<file path="config.mk">
export PLATFORM = ihp-sg13g2
export DESIGN_NAME = vslc_timer_bank
export DESIGN_NICKNAME = d
export VERILOG_FILES = /design/src/rtl/vslc_pkg.sv /design/src/rtl/vslc_timer_channel.sv /design/src/rtl/vslc_timer_bank.sv
export SDC_FILE = /design/constraint.sdc
export NUM_CORES = 1
export LEC_CHECK = 0
export BUFFER_PORTS_ARGS = -buffer_cell sg13g2_buf_2
export CAP_MARGIN = 5
export CORE_UTILIZATION = 60
export DETAILED_ROUTE_END_ITERATION = 12
export GPL_TIMING_DRIVEN = 0
export PLACE_DENSITY = 0.8
export SLEW_MARGIN = 20
export SYNTH_ARGS = -nofsm -noshare
export SYNTH_HDL_FRONTEND = slang
export SYNTH_SLANG_ARGS = --single-unit
</file>
<file path="constraint.sdc">
create_clock -name clk -period 13.1 [get_ports clk]
set_input_delay 0.655 -clock clk [delete_from_list [all_inputs] [get_ports clk]]
set_output_delay 0.655 -clock clk [all_outputs]
set_load 0.01 [all_outputs]
</file>
<file path="src/rtl/vslc_pkg.sv">
// Shared constants for the VSLC timer bank:
// mode codes, config-select codes, reset periods.
package vslc_pkg;

  typedef enum logic [1:0] {
    MODE_CYCLE   = 2'd0,
    MODE_ONESHOT = 2'd1,
    MODE_GATED   = 2'd2,
    MODE_RETRIG  = 2'd3
  } mode_e;

  localparam logic [1:0] SEL_PA   = 2'd0;
  localparam logic [1:0] SEL_PB   = 2'd1;
  localparam logic [1:0] SEL_CTRL = 2'd2;

  localparam logic [0:0] PH_A = 1'b0;
  localparam logic [0:0] PH_B = 1'b1;

  localparam int RST_PA = 1;
  localparam int RST_PB = 2;

endpackage

</file>
<file path="src/rtl/vslc_timer_channel.sv">
// One timer channel: config regs, 2^div prescaler,
// period counter and A/B phase state.
module vslc_timer_channel
  import vslc_pkg::*;
#(
  parameter int CNT_W = 16,
  parameter int DIV_W = 4
) (
  input  logic             clk_i,
  input  logic             rst_i,
  input  logic             wr_a_i,
  input  logic             wr_b_i,
  input  logic             wr_ctrl_i,
  input  logic [CNT_W-1:0] data_i,
  input  logic             en_set_i,
  input  logic             en_clr_i,
  input  logic             gate_i,
  output logic             out_o,
  output logic             done_o,
  output logic             active_o
);

  localparam int PRE_W = 2**DIV_W - 1;

  logic [CNT_W-1:0] per_a_q, per_a_d;
  logic [CNT_W-1:0] per_b_q, per_b_d;
  logic [DIV_W-1:0] div_q, div_d;
  mode_e            mode_q, mode_d;
  logic [PRE_W-1:0] pre_q, pre_d;
  logic [CNT_W-1:0] cnt_q, cnt_d;
  logic [0:0]       phase_q, phase_d;
  logic             out_q, out_d;
  logic             done_q, done_d;
  logic             active_q, active_d;

  logic [PRE_W-1:0] pre_lim;
  logic [CNT_W-1:0] per_cur;
  logic             adv, tick, wrap, restart;

  // Prescaler limit is 2^div-1: all bits below div set.
  always_comb begin
    for (int b = 0; b < PRE_W; b++) begin
      pre_lim[b] = (b < int'(div_q));
    end
  end

  always_comb begin
    per_a_d  = wr_a_i ? data_i : per_a_q;
    per_b_d  = wr_b_i ? data_i : per_b_q;
    div_d    = div_q;
    mode_d   = mode_q;
    if (wr_ctrl_i) begin
      div_d  = data_i[DIV_W-1:0];
      mode_d = mode_e'(data_i[DIV_W+1:DIV_W]);
    end

    pre_d    = pre_q;
    cnt_d    = cnt_q;
    phase_d  = phase_q;
    out_d    = out_q;
    done_d   = 1'b0;
    active_d = active_q;

    adv     = active_q &&
              (mode_q != MODE_GATED || gate_i);
    tick    = adv && (pre_q >= pre_lim);
    per_cur = (phase_q == PH_B) ? per_b_q : per_a_q;
    wrap    = tick && (cnt_q >= per_cur);

    if (adv) pre_d = tick ? '0 : pre_q + 1'b1;
    if (tick) cnt_d = wrap ? '0 : cnt_q + 1'b1;

    if (wrap) begin
      phase_d = (phase_q == PH_A) ? PH_B : PH_A;
      out_d   = (phase_q == PH_A);
      if (phase_q == PH_B) begin
        done_d = 1'b1;
        if (mode_q == MODE_ONESHOT ||
            mode_q == MODE_RETRIG) begin
          active_d = 1'b0;
        end
      end
    end

    // A one-shot ending this cycle counts as idle, so
    // a coinciding en_set keeps the channel running.
    restart = en_set_i &&
              (!active_d || mode_q == MODE_RETRIG);

    if (en_clr_i || restart) begin
      pre_d    = '0;
      cnt_d    = '0;
      phase_d  = PH_A;
      out_d    = 1'b0;
      active_d = !en_clr_i;
    end
    if (en_clr_i) done_d = 1'b0;
  end

  always_ff @(posedge clk_i or posedge rst_i) begin
    if (rst_i) begin
      per_a_q  <= CNT_W'(RST_PA);
      per_b_q  <= CNT_W'(RST_PB);
      div_q    <= '0;
      mode_q   <= MODE_CYCLE;
      pre_q    <= '0;
      cnt_q    <= '0;
      phase_q  <= PH_A;
      out_q    <= 1'b0;
      done_q   <= 1'b0;
      active_q <= 1'b0;
    end else begin
      per_a_q  <= per_a_d;
      per_b_q  <= per_b_d;
      div_q    <= div_d;
      mode_q   <= mode_d;
      pre_q    <= pre_d;
      cnt_q    <= cnt_d;
      phase_q  <= phase_d;
      out_q    <= out_d;
      done_q   <= done_d;
      active_q <= active_d;
    end
  end

  assign out_o    = out_q;
  assign done_o   = done_q;
  assign active_o = active_q;

endmodule

</file>
<file path="src/rtl/vslc_timer_bank.sv">
// N-channel two-phase timer bank: config write
// decode plus one timer channel per output.
module vslc_timer_bank
  import vslc_pkg::*;
#(
  parameter int N_CH  = 4,
  parameter int CNT_W = 16,
  parameter int DIV_W = 4,
  localparam int CH_W = (N_CH > 1) ? $clog2(N_CH) : 1
) (
  input  logic             clk,
  input  logic             rst,
  input  logic             cfg_we,
  input  logic [CH_W-1:0]  cfg_ch,
  input  logic [1:0]       cfg_sel,
  input  logic [CNT_W-1:0] cfg_data,
  input  logic [N_CH-1:0]  en_set,
  input  logic [N_CH-1:0]  en_clr,
  input  logic [N_CH-1:0]  gate,
  output logic [N_CH-1:0]  tmr_out,
  output logic [N_CH-1:0]  tmr_done,
  output logic [N_CH-1:0]  tmr_active
);

  for (genvar i = 0; i < N_CH; i++) begin : g_ch
    logic hit;
    assign hit = cfg_we && (cfg_ch == CH_W'(i));

    vslc_timer_channel #(
      .CNT_W(CNT_W),
      .DIV_W(DIV_W)
    ) u_ch (
      .clk_i    (clk),
      .rst_i    (rst),
      .wr_a_i   (hit && cfg_sel == SEL_PA),
      .wr_b_i   (hit && cfg_sel == SEL_PB),
      .wr_ctrl_i(hit && cfg_sel == SEL_CTRL),
      .data_i   (cfg_data),
      .en_set_i (en_set[i]),
      .en_clr_i (en_clr[i]),
      .gate_i   (gate[i]),
      .out_o    (tmr_out[i]),
      .done_o   (tmr_done[i]),
      .active_o (tmr_active[i])
    );
  end

endmodule

</file>
# After elaboration in Yosys (flattened, before gate mapping)
# Cells that the tools add are included.
# W data, S select, Z words.
[classes] addsub=8 mul=0 div_mod_pow=0 n_lt_le_gt_ge=68 eq_ne=17 n_shift=0 muxes=76 bitwise_logic=4 reduce_logical=70
[op_table] operator="$mux W16" count=16
[op_table] operator="$mux W15" count=12
[op_table] operator="$lt A4 B4 Y1 const A" count=28
[op_table] operator="$add A16 B1 Y16 const B" count=4
[op_table] operator="$ge A16 B16 Y1" count=4
[op_table] operator="$lt A3 B4 Y1 const A" count=16
[op_table] operator="$add A15 B1 Y15 const B" count=4
[op_table] operator="$ge A15 B15 Y1" count=4
[op_table] operator="$mux W1" count=48
[op_table] operator="$logic_and A1 B1 Y1" count=32
[op_table] operator="$lt A1 B4 Y1 const A" count=8
[op_table] operator="$lt A2 B4 Y1 const A" count=8
[op_table] operator="$reduce_bool A2 Y1" count=12
[op_table] operator="$logic_or A1 B1 Y1" count=16
[op_table] operator="$eq A2 B2 Y1 const B" count=7
[op_table] operator="$eq A2 B1 Y1 const B" count=6
[op_table] operator="$logic_not A1 Y1" count=8
[op_table] operator="$ne A2 B2 Y1 const B" count=4
[op_table] operator="$logic_not A2 Y1" count=2
[op_table] operator="$not A1 Y1" count=4
[totals] register_bits=292 latch_bits=0 ramBits=0 romBits=0 input_bits=35 out_inout_bits=12 word_cells=283 memories=0

# Longest topological paths before layout
# Gate-level depths: netlist (run 1).
[depth] ltp_word=11 mapped_depth=14

# Cells and area by module
# A second synthesis (run 1) with hierarchy kept.
[hier_totals] cells_unflattened=1990 hier_area_um2=31785.1
[by_module_without_submodules] module="vslc_timer_channel" n_inst=4 cells_per_inst=493 area_per_inst_um2=7899.6 seq_area_each_um2=3527.2
[by_module_without_submodules] module="vslc_timer_bank" n_inst=1 cells_per_inst=18 area_per_inst_um2=186.9 seq_area_each_um2=0.0

# Least setup slack after synthesis (run 1)
# No wires, ideal clock.
[synth_timing] kind="input -> register" start="in gate[0]" end="reg g_ch[0].u_ch.pre_q[14]" setup_ns=0.121 arrival_ns=1.761 required_time_ns=12.979 path_slack_ns=11.218 path_stages=11 n_path_buf=2 cell_sequence="nor2_1 a21oi_1 nor3_1 nor4_2 and3_1 buf_2 and4_1 buf_2 nand4_1 xnor2_1 nor2_1"
[synth_via] elab_chain_cells=10 word_cells_on_any_way=13 classes_between="4 x mux; 9 x reduce/logical"
[synth_lines] element="start: declaration" line_no="vslc_timer_bank.sv:19" text="input logic [N_CH-1:0] gate,"
[synth_lines] element="$logic_or A1 B1 Y1 (*)" line_no="vslc_timer_channel.sv:65" text="(mode_q != MODE_GATED || gate_i);"
[synth_lines] element="$logic_and A1 B1 Y1 (*)" line_no="vslc_timer_channel.sv:64" text="adv = active_q &&"
[synth_lines] element="$logic_and A1 B1 Y1" line_no="vslc_timer_channel.sv:66" text="tick = adv && (pre_q >= pre_lim);"
[synth_lines] element="$logic_and A1 B1 Y1" line_no="vslc_timer_channel.sv:68" text="wrap = tick && (cnt_q >= per_cur);"
[synth_lines] element="$mux W1" line_no="vslc_timer_channel.sv:73" text="if (wrap) begin"
[synth_lines] element="$logic_not A1 Y1" line_no="vslc_timer_channel.sv:88" text="(!active_d || mode_q == MODE_RETRIG);"
[synth_lines] element="$logic_or A1 B1 Y1" line_no="vslc_timer_channel.sv:88"
[synth_lines] element="$logic_and A1 B1 Y1" line_no="vslc_timer_channel.sv:87" text="restart = en_set_i &&"
[synth_lines] element="$logic_or A1 B1 Y1" line_no="vslc_timer_channel.sv:90" text="if (en_clr_i || restart) begin"
[synth_lines] element="$mux W15 or $reduce_bool A2 Y1 (tied branches)"
[synth_lines] element="end signal: assignment" line_no="vslc_timer_channel.sv:117" text="pre_q <= pre_d;"
[synth_lines] element="end: declaration" line_no="vslc_timer_channel.sv:29" text="logic [PRE_W-1:0] pre_q, pre_d;"
# Mark *: on every way between the ends. The rest lies on a longest branch, timed or not. The select of a mux whose other input is x is not followed.
# A chain may end at the register's enable or synchronous reset.

# Worst setup path after layout (run 1)
[layout_timing] start="reg g_ch[1].u_ch.div_q[1]" end="reg g_ch[1].u_ch.cnt_q[2]"
[layout_via] elab_chain_cells=10 word_cells_on_any_way=27 classes_between="16 x order compare; 4 x mux; 7 x reduce/logical"
[layout_lines] element="start: declaration" line_no="vslc_timer_channel.sv:27" text="logic [DIV_W-1:0] div_q, div_d;"
[layout_lines] element="start signal: assignment" line_no="vslc_timer_channel.sv:115" text="div_q <= div_d;"
[layout_lines] element="$lt A1 B4 Y1, or another cell as far along" line_no="vslc_timer_channel.sv:43" text="pre_lim[b] = (b < int'(div_q));"
[layout_lines] element="$ge A15 B15 Y1 (*)" line_no="vslc_timer_channel.sv:66"
[layout_lines] element="$logic_and A1 B1 Y1 (*)" line_no="vslc_timer_channel.sv:66"
[layout_lines] element="$logic_and A1 B1 Y1" line_no="vslc_timer_channel.sv:68"
[layout_lines] element="$mux W1" line_no="vslc_timer_channel.sv:73"
[layout_lines] element="$logic_not A1 Y1" line_no="vslc_timer_channel.sv:88"
[layout_lines] element="$logic_or A1 B1 Y1" line_no="vslc_timer_channel.sv:88"
[layout_lines] element="$logic_and A1 B1 Y1" line_no="vslc_timer_channel.sv:87"
[layout_lines] element="$logic_or A1 B1 Y1" line_no="vslc_timer_channel.sv:90"
[layout_lines] element="$mux W16 or $reduce_bool A2 Y1 (tied branches)"
[layout_lines] element="end signal: assignment" line_no="vslc_timer_channel.sv:118" text="cnt_q <= cnt_d;"
[layout_lines] element="end: declaration" line_no="vslc_timer_channel.sv:30" text="logic [CNT_W-1:0] cnt_q, cnt_d;"
# Marked as above.

==> results of run 1 <==
==> power by group <==
part           switching [mW]  total [mW]  internal, mW
clock network           0.260       0.754         0.492
logic                   0.149       0.285         0.136
registers              0.0400        1.37          1.33
total                   0.449        2.41          1.96
==> critical path: stages, from the launching register on <==
cell and delay, ns:
dfrbpq_1 0.19, buf_8 0.08, buf_1 0.16, nand3_1 0.12, buf_2 0.10, nand2_1 0.04
a22oi_1 0.07, nor4_1 0.34, a21o_1 0.20, buf_4 0.09, buf_1 0.19, buf_8 0.13
buf_1 0.20, buf_4 0.16, buf_1 0.18, nand2_1 0.11, a21oi_1 0.09
==> through the flow <==
stage	util (%)	cell area (um^2)	power, mW
2_1_floorplan	-	31100	1.598
3_3_place_gp	61.89	31340	1.660
3_5_place_dp	63.56	32190	1.658
4_1_cts	67.57	34210	2.409
5_1_grt	67.57	34210	2.477
6_report	67.57	34210	2.410
==> flip-flops by register name, summed over array words and instances (netlist names) <==
name,cells
g_ch.u_ch.cnt_q,64
g_ch.u_ch.per_a_q,64
g_ch.u_ch.per_b_q,64
g_ch.u_ch.pre_q,60
g_ch.u_ch.div_q,16
g_ch.u_ch.mode_q,8
g_ch.u_ch.active_o,4
g_ch.u_ch.done_o,4
g_ch.u_ch.out_o,4
==> worst min path at each step <==
stage	endpoint	from	depth (start not counted)
detailed placement	g_ch[1].u_ch.cnt_q[7]	g_ch[1].u_ch.cnt_q[7]	2
global route	g_ch[1].u_ch.per_a_q[5]	g_ch[1].u_ch.per_a_q[5]	1
CTS	g_ch[1].u_ch.cnt_q[7]	g_ch[1].u_ch.cnt_q[7]	2
floorplan	g_ch[2].u_ch.cnt_q[3]	g_ch[2].u_ch.cnt_q[3]	2
finish	g_ch[1].u_ch.cnt_q[7]	g_ch[1].u_ch.cnt_q[7]	2
global placement	g_ch[1].u_ch.cnt_q[7]	g_ch[1].u_ch.cnt_q[7]	2
==> Yosys cell counts (10+ instances only) <==
cell type / n / area share, %
xor2_1: 12 / 0.56
xnor2_1: 63 / 2.9
a221oi_1: 21 / 0.98
a22oi_1: 46 / 1.6
dfrbpq_1: 288 / 45
nor4_1: 21 / 0.74
mux2_1: 188 / 11
o21ai_1: 155 / 4.5
and2_1: 48 / 1.4
or2_1: 20 / 0.58
nand2b_1: 33 / 0.96
buf_8: 26 / 2.0
buf_4: 39 / 1.8
buf_2: 38 / 1.1
buf_1: 136 / 3.2
a21o_1: 28 / 1.1
and3_1: 10 / 0.41
nor2_1: 176 / 4.1
nand4_1: 46 / 1.6
nor3_1: 52 / 1.5
nand2_1: 117 / 2.7
nand3_1: 63 / 1.8
inv_1: 111 / 1.9
a21oi_1: 96 / 2.8
nor2b_1: 19 / 0.55
==> layer usage <==
layer	track usage [%]	share of wire, %	up-vias
Metal1	-	-	7056
Metal3	17.40	43	417
Metal4	0.4369	3.9	5
Metal5	0	0.056	-
Metal2	27.71	53	6601
==> cell type report <==
class,instances,share of cell area [%]
plain buffers,240,7.472
inverters,116,1.883
flip-flops and latches,288,41.24
clock buffers,49,5.924
multi-input cells,1263,40.31
repair buffers,143,3.171
==> cells by family (layout without fill, tap and decap cells) <==
group / Yosys count / after routing
and+or+nand+nor: 648 / 648
buffers and inverters: 356 / 548
AOI/OAI and AO/OA: 349 / 349
DFF: 288 / 288
muxes: 191 / 191
xor gates and xnor gates: 75 / 75
==> impl_metrics.py, run 1 <==
metrics = {
    "clock_network": {
        "postCtsSetupBuffers": 0,
        "cts.clk_slew.worst_paths_ns": 0.03,
        "holdBufCountCts": 0,
        "cts_root_buffer": "buf_8",
        "clock_latency_ns": 0.31,
        "numCtsBuffers": 45,
        "cts_tree": "done",
        "cts_sinks": 288,
        "htreeDepth": 3,
        "ctsResizeCount": 0,
        "clockBufferDepth": 3,
    },
    "setup_path": {
        "reg2reg_from": "g_ch[1].u_ch.div_q[1]",
        "path_max_fanout": 8,
        "worstReg2RegEnd": "g_ch[1].u_ch.cnt_q[2]",
        "cp.arrival_ns": 2.74,
        "ff2ff_setup_slack_ns": 10.52,
        "r2r_cells": 16,
        "critPathKind": "register to register",
        "cp-startpoint": "g_ch[1].u_ch.div_q[1]",
        "endpoint_kind": "register",
        "critPathLaunchType": "register",
        "crit_required_ns": 13.27,
        "crit_path_end": "g_ch[1].u_ch.cnt_q[2]",
    },
    "floorplan": {
        "start_util_pct": 61.42,
        "die_x_um": 262.7,
        "die_y_um": 262.7,
        "std_cell_rows": 59,
        "dieArea_um2": 69000,
        "core_area_um2": 50630,
        "tap_cells": 0,
        "io_pins": 47,
    },
    "place": {
        "dpl.hpwl_um": 44240,
        "pre_cts_slack_ns": 10.58,
        "placed_cells": 2050,
        "portBuffers": 26,
        "gp_congestion": 0.5226,
    },
    "routing": {
        "wl_metal3_um": 25510,
        "wire_per_inst_um": 27.96,
        "wl_metal2_um": 30860,
        "postRouteAntennaNets": 0,
        "routed_via_density": 6.707,
        "drtIter0Drc": 951,
        "drt_wl_total_um": 58680,
        "vias": 14080,
        "drc": 0,
        "first_pass_iters": 7,
        "wl_metal4_um": 2280,
    },
    "global_route": {
        "grt_usage_pct": 11.12,
        "overflow": 0,
        "grt_max_degree": 9,
        "grt_pass1_vias": 14010,
        "antenna_found_initial": 0,
        "grt_first_pass_wirelength_um": 93510,
    },
    "cells_and_area": {
        "diodes": 0,
        "final_common_cell": "dfrbpq_1",
        "fin_cells": 2099,
        "multi_input_area_um2": 13790,
        "drive_gt1_share_pct": 10.05,
        "final_cell_mix": "288 x dfrbpq_1, 253 x buf_1, 188 x mux2_1",
        "final_nets": 2132,
        "seq_area_um2": 14110,
        "fillers": 2322,
        "area_delta_synth_final_pct": 10.01,
    },
    "pwr": {
        "power.density_nw_per_um2": 70.44,
        "vdd_drop_max_v": 0.003509,
        "power_leakage_nw": 1264,
    },
    "timing": {
        "rsz0062_at_grt": "no",
        "setup_ws_ns": 10.52,
        "tightest_slew_ns": 0.3861,
        "setup_violations": 0,
        "period_needed_ns": 2.577,
        "whs_ns": 0.3071,
        "drv_fanout": 0,
        "fin_crit_sh_pct": 19.67,
        "fin_skew_ns": 0.01032,
        "drv_slew": 0,
        "tns_ns": 0,
        "hold_violations": 0,
        "fmax_mhz": 388.0,
        "max-slew-margin-rel_pct": 84.60,
    },
    "logic_synthesis": {
        "avgSynthCellArea_um2": 16.31,
        "ys.flop_type": "dfrbpq_1",
        "seq_area_frac_synth_pct": 45.37,
        "syn_area_um2": 31100,
        "synth.net_count": 1942,
        "synth-xor-area-share_pct": 3.501,
        "synthSimpleGateAreaFrac_pct": 18.49,
        "synth_compound_area_share_pct": 11.19,
        "yosys_warnings": 1,
        "ys_types": 39,
        "syn_inst": 1907,
        "synth_comb_area_leader": "simple AND/OR/NAND/NOR gates",
        "synth-seq-cells": 288,
        "muxShareOfSynthArea_pct": 11.16,
    },
    "min_path": {
        "hold_class": "register to register",
    },
    "run": {
        "drv_cap": 0,
    },
    "outcome": {
        "status": "complete, no violations",
    },
}
(Power assumes the default switching activity.)
==> inputs of run 2 (changes only) <==
Settings changed: ABC_AREA from default to 1.
Clock period 13.1 ns to 2.6 ns, I/O delays scaled along.
==> run 2 against run 1 <==
  * Core utilization is 1.2 points higher
  * Maximum frequency is 6.3% higher
  * Cell count is 15% higher
  * Critical path depth is 14 higher
  * Sequential share of layout area is 0.60 points lower
  * Global-route usage is 0.40 points higher
  * Area after synthesis is 0.55% lower
==> impl_metrics.py, run 2 <==
metrics = {
    "timing": {
        "tns_ns": 0,
        "max-slew-margin-rel_pct": 86.12,
        "setup_violations": 0,
        "fmax_mhz": 412.3,
        "drv_fanout": 0,
        "setup_ws_ns": 0.1744,
        "period_needed_ns": 2.426,
        "fin_skew_ns": 0.005217,
        "tightest_slew_ns": 0.3481,
        "fin_crit_sh_pct": 93.29,
        "hold_violations": 0,
        "drv_slew": 0,
    },
    "floorplan": {
        "std_cell_rows": 59,
        "dieArea_um2": 68670,
        "die_x_um": 262.0,
        "die_y_um": 262.0,
        "core_area_um2": 50530,
        "tap_cells": 0,
        "io_pins": 47,
        "start_util_pct": 61.21,
    },
    "routing": {
        "postRouteAntennaNets": 0,
        "wire_per_inst_um": 25.23,
        "drtIter0Drc": 1150,
        "first_pass_iters": 5,
        "vias": 15290,
        "drt_wl_total_um": 60930,
        "routed_via_density": 6.330,
        "drc": 0,
    },
    "place": {
        "placed_cells": 2341,
        "pre_cts_slack_ns": -0.3012,
        "gp_congestion": 0.4945,
        "portBuffers": 43,
        "dpl.hpwl_um": 45780,
    },
    "clock_network": {
        "htreeDepth": 3,
        "numCtsBuffers": 45,
        "cts_root_buffer": "buf_8",
        "cts_sinks": 288,
        "cts_tree": "done",
        "clock_latency_ns": 0.31,
        "cts.clk_slew.worst_paths_ns": 0.03,
        "clockBufferDepth": 3,
    },
    "logic_synthesis": {
        "synth_commonest_cells": "535 x nand2_1, 288 x dfrbpq_1, 242 x o21ai_1",
        "synth_compound_area_share_pct": 11.17,
        "synth-xor-area-share_pct": 4.646,
        "synth.net_count": 2204,
        "synth_comb_area_leader": "simple AND/OR/NAND/NOR gates",
        "muxShareOfSynthArea_pct": 0.5867,
        "synth_top_area_cell": "dfrbpq_1",
        "ys.flop_type": "dfrbpq_1",
        "synthSimpleGateAreaFrac_pct": 27.58,
        "synth-seq-cells": 288,
        "yosysTopAreaCellShare_pct": 45.62,
        "avgSynthCellArea_um2": 14.26,
        "syn_inst": 2169,
        "synthTopCellsByArea": "dfrbpq_1 46%, nand2_1 13%, o21ai_1 7.1%",
        "seq_area_frac_synth_pct": 45.62,
        "yosys.cell_count.top_type": "nand2_1",
        "yosys_warnings": 1,
        "ys_types": 36,
        "syn_area_um2": 30930,
    },
    "cells_and_area": {
        "final_cell_mix": "535 x nand2_1, 286 x dfrbpq_1, 242 x o21ai_1",
        "fin_cells": 2415,
        "top_regs": "g_ch.u_ch.cnt_q x64, g_ch.u_ch.per_a_q x64, g_ch.u_ch.per_b_q x64",
        "final_common_cell": "nand2_1",
        "fillers": 2386,
        "drive_gt1_share_pct": 14.12,
        "diodes": 0,
        "final_util_pct": 68.73,
        "final_nets": 2448,
        "area_delta_synth_final_pct": 12.29,
    },
    "min_path": {
        "holdPathEnd": "g_ch[2].u_ch.out_o",
        "hold_class": "primary input to register",
        "min_from": "en_set[2]",
        "holdPathStages": 4,
    },
    "setup_path": {
        "critPathKind": "register to register",
        "slowest_delay_ns": 0.20,
        "path_max_fanout": 8,
        "reg2reg_from": "g_ch[0].u_ch.out_o",
        "worstReg2RegEnd": "g_ch[0].u_ch.cnt_q[6]",
        "cp.arrival_ns": 2.61,
        "r2r_cells": 30,
        "slowest_stage": "dfrbpq_2",
        "ff2ff_setup_slack_ns": 0.17,
        "critPathLaunchType": "register",
        "path_common_cell": "nand2_1",
        "crit_required_ns": 2.78,
        "endpoint_kind": "register",
    },
    "global_route": {
        "antenna_found_initial": 0,
        "grt_max_degree": 9,
        "grt_first_pass_wirelength_um": 96310,
        "overflow": 0,
        "grt_pass1_vias": 14610,
        "grt_usage_pct": 11.52,
    },
    "pwr": {
        "finalPower_mw": 11.93,
        "power.density_nw_per_um2": 343.4,
        "vdd_drop_max_v": 0.01522,
        "power_leakage_nw": 1225,
    },
    "outcome": {
        "status": "complete, no violations",
    },
    "run": {
        "drv_cap": 0,
    },
}
==> run 2: how the worst max path moves through the flow <==
| stage | start | end | slack (ns) | cells past startpoint |
|---|---|---|---|---|
| floorplan | g_ch[2].u_ch.pre_q[0] | g_ch[2].u_ch.cnt_q[1] | 0.83 | 23 |
| global placement | rst | g_ch[3].u_ch.pre_q[7] | 0.29 | 2 |
| detailed placement | g_ch[2].u_ch.out_o | g_ch[2].u_ch.pre_q[14] | -0.30 | 22 |
| CTS | g_ch[1].u_ch.out_o | g_ch[1].u_ch.pre_q[1] | 0.002 | 26 |
| global route | g_ch[0].u_ch.out_o | g_ch[0].u_ch.cnt_q[8] | -0.03 | 30 |
| finish | g_ch[0].u_ch.out_o | g_ch[0].u_ch.cnt_q[6] | 0.17 | 30 |
==> run 2: metrics by stage <==
stage          cell area [um^2]  hold WS [ns]
3_3_place_gp              31320        0.2647
6_report                  34730       0.08578
5_1_grt                   34730       0.05942
3_5_place_dp              32260        0.2714
2_1_floorplan             30930        0.1859
4_1_cts                   34500      0.002002
==> run 2: kinds of logic after synthesis <==
group                     count (synthesis)
and+or+nand+nor                        1022
xor gates and xnor gates                 99
muxes                                    10
buffers and inverters                   383
DFF                                     288
AOI/OAI and AO/OA                       367
==> run 2: worst max-delay path, delay by kind of cell, from the launching register on <==
| kind | cells | cell delay (ns) |
|---|---|---|
| AOI/OAI and AO/OA | 2 | 0.14 |
| buffers and inverters | 10 | 0.91 |
| DFF | 1 | 0.20 |
| and+or+nand+nor | 18 | 1.07 |
==> run 2: metal layers <==
metal / global-route usage (%) / wire [um] / share of wire [%]
Metal5: 0 / 32 / 0.053
Metal4: 0.2701 / 3863 / 6.3
Metal3: 17.01 / 25240 / 41
Metal2: 30.21 / 31800 / 52
==> run 2: what timing repair did <==
item / in CTS / in global routing
pin swaps: 2 / 12
hold buffers: 10 / 1
hold endpoints to repair: 9 / 1
setup buffers: 1 / 13
endpoints found under the setup margin: 70 / 72
gates resized for setup: 19 / 25
==> run 2: where the power goes <==
part	switching (mW)	total, mW	internal, mW
logic	0.800	1.32	0.519
registers	0.184	6.82	6.63
clock network	1.31	3.79	2.48
total	2.29	11.9	9.63
==> run 2: final cells by class <==
type	instances	area [um^2]	share of cell area [%]
Sequential cell	288	14110	40.64
Multi-Input combinational cell	1498	13630	39.25
Buffer	189	2088	6.013
Clock buffer	49	2027	5.836
Timing Repair Buffer	197	1740	5.010
Inverter	194	1132	3.260
==> inputs of run 3 (changes only) <==
Settings changed: CORE_UTILIZATION 60 to 56, PLACE_DENSITY 0.8 to 0.78, REMOVE_ABC_BUFFERS from default to 1.
Clock period 2.6 ns to 2.23 ns, I/O delays scaled along.
==> run 3 against run 2 <==
  * Cell count decreased by 2.1%
  * Non-clock buffer count fell by 51
  * Register-to-register slack worse by 0.17 ns
  * Clock-buffer cell count is the same
  * Flip-flop and latch count stayed put
  * Global-route usage fell by 1.1 points
  * Clock skew increased by 0.0024 ns
  * Maximum frequency rose by 8.9%
  * Die area rose by 6.2%
  * Routed wire length increased by 0.20%
  * Clock power increased by 17%
  * Highest routed layer is now Metal4
==> impl_metrics.py, run 3 (synthesis results as in run 2) <==
metrics = {
    "global_route": {
        "antenna_found_initial": 0,
        "grt_max_degree": 9,
        "grt_usage_pct": 10.46,
        "grt_pass1_vias": 14270,
        "overflow": 0,
        "grt_first_pass_wirelength_um": 93130,
    },
    "floorplan": {
        "start_util_pct": 57.15,
        "die_x_um": 270.0,
        "std_cell_rows": 61,
        "die_y_um": 270.0,
        "core_area_um2": 54120,
        "dieArea_um2": 72910,
        "io_pins": 47,
        "tap_cells": 0,
    },
    "pwr": {
        "vdd_drop_max_v": 0.01226,
        "power.density_nw_per_um2": 399.5,
        "power_leakage_nw": 1467,
    },
    "cells_and_area": {
        "area_delta_synth_final_pct": 12.55,
        "final_cell_mix": "468 x nand2_1, 280 x dfrbpq_1, 242 x o21ai_1",
        "top_regs": "g_ch.u_ch.cnt_q x64, g_ch.u_ch.per_a_q x64, g_ch.u_ch.per_b_q x64",
        "final_common_cell": "nand2_1",
        "drive_gt1_share_pct": 16.62,
        "final_nets": 2397,
        "diodes": 0,
        "final_util_pct": 64.32,
    },
    "routing": {
        "vias": 15140,
        "drc": 0,
        "drt_wl_total_um": 61050,
        "postRouteAntennaNets": 0,
        "routed_via_density": 6.403,
        "wire_per_inst_um": 25.83,
        "drtIter0Drc": 1033,
        "first_pass_iters": 6,
    },
    "timing": {
        "setup_violations": 0,
        "drv_slew": 0,
        "max-slew-margin-rel_pct": 82.42,
        "tns_ns": 0,
        "fin_skew_ns": 0.007576,
        "rsz0062_at_grt": "yes",
        "fin_crit_sh_pct": 99.84,
        "fmax_mhz": 449.1,
        "period_needed_ns": 2.226,
        "hold_violations": 0,
        "tightest_slew_ns": 0.4408,
        "drv_fanout": 0,
    },
    "setup_path": {
        "cp-startpoint": "g_ch[0].u_ch.out_o",
        "critPathKind": "register to register",
        "ff2ff_setup_slack_ns": 0.004,
        "crit_path_end": "g_ch[0].u_ch.out_o",
        "r2r_cells": 24,
        "worstReg2RegEnd": "g_ch[0].u_ch.out_o",
        "path_max_fanout": 8,
        "cp.arrival_ns": 2.42,
        "crit_required_ns": 2.42,
        "endpoint_kind": "register",
        "reg2reg_from": "g_ch[0].u_ch.out_o",
        "critPathLaunchType": "register",
    },
    "run": {
        "drv_cap": 0,
    },
    "clock_network": {
        "clock_latency_ns": 0.31,
        "cts.clk_slew.worst_paths_ns": 0.03,
        "cts_tree": "done",
        "numCtsBuffers": 45,
        "cts_root_buffer": "buf_8",
        "cts_sinks": 288,
        "clockBufferDepth": 3,
        "htreeDepth": 3,
    },
    "place": {
        "gp_congestion": 0.4650,
        "portBuffers": 46,
        "dpl.hpwl_um": 42410,
    },
    "outcome": {
        "status": "complete, no violations",
    },
    "min_path": {
        "hold_class": "primary input to register",
    },
}
-- run 3: changes by cell type in the layout (fill, tap and decap cells not counted), moves of 10 or more --
cell     previous run  this run
buf_16             41        51
nand2_1           535       468
nand2_2            82       149
buf_1             235       217
buf_2              77        62
buf_4              29         6
-- run 3: worst min-delay path by stage --
stage	end	slack, ns	cells after the start	from
after floorplan	g_ch[0].u_ch.active_o	0.17	1	en_clr[0]
after detailed placement	g_ch[1].u_ch.done_o	0.25	2	en_clr[1]
after CTS	g_ch[2].u_ch.out_o	0.03	4	en_set[2]
final	g_ch[2].u_ch.out_o	0.06	4	en_set[2]
after global routing	g_ch[2].u_ch.out_o	0.04	4	en_set[2]
after global placement	g_ch[1].u_ch.active_o	0.24	2	en_clr[1]
-- run 3: what timing repair did --
action	in CTS	in global routing
gates resized for setup	94	151
endpoints found under the hold margin	10	0
pin swaps	8	56
setup buffers	40	68
endpoints found under the setup margin	129	127
hold buffers	10	0
-- run 3: worst max-delay path: stages (launching register included) --
cell      delay [ns]
dfrbpq_2        0.20
buf_8           0.09
inv_8           0.03
buf_8           0.08
buf_16          0.08
buf_16          0.07
o21ai_1         0.14
o21ai_1         0.09
nor4_1          0.19
nand2_2         0.10
nand2_2         0.05
nand2_2         0.05
nand2_2         0.04
nand2_2         0.05
nand2_2         0.05
nand4_1         0.15
nand3_1         0.12
nand2_1         0.10
nand2_2         0.07
buf_1           0.07
buf_1           0.06
buf_1           0.06
buf_1           0.06
buf_1           0.07
nor3_1          0.03
-- run 3: layer usage --
metal | vias to the layer above | wire (um) | GRT usage [%]
Metal1 | 7537 | - | -
Metal3 | 593 | 24510 | 15.47
Metal5 | - | 0 | 0
Metal2 | 7007 | 32220 | 27.16
Metal4 | 0 | 4320 | 0.4234
-- run 3: area by class of cell --
| class | instances | area (um^2) |
|---|---|---|
| fill | 2574 | 19310 |
| multi-input combinational | 1498 | 13950 |
| clock buffer | 49 | 2027 |
| inverter | 194 | 1141 |
| timing repair buffer | 335 | 3571 |
| sequential | 288 | 14120 |
-- run 3: power by group --
part	switching, mW	internal [mW]
sequential	0.254	7.74
clock	1.54	2.89
combinational	0.893	0.597
-- run 3: stage by stage --
step           area, um^2  cells  power [mW]  hold slack, ns  setup WS, ns
3_5_place_dp        30620   2214       9.306          0.2472        -1.093
6_report            34810   2364       13.91         0.06077      0.003549
4_1_cts             33470   2307       13.75         0.03341      0.002316
2_1_floorplan       28840   1980       8.997          0.1674        -2.949
3_3_place_gp        29260   2026       9.327          0.2448        -4.862
5_1_grt             34810   2364       14.31         0.04307       -0.1885
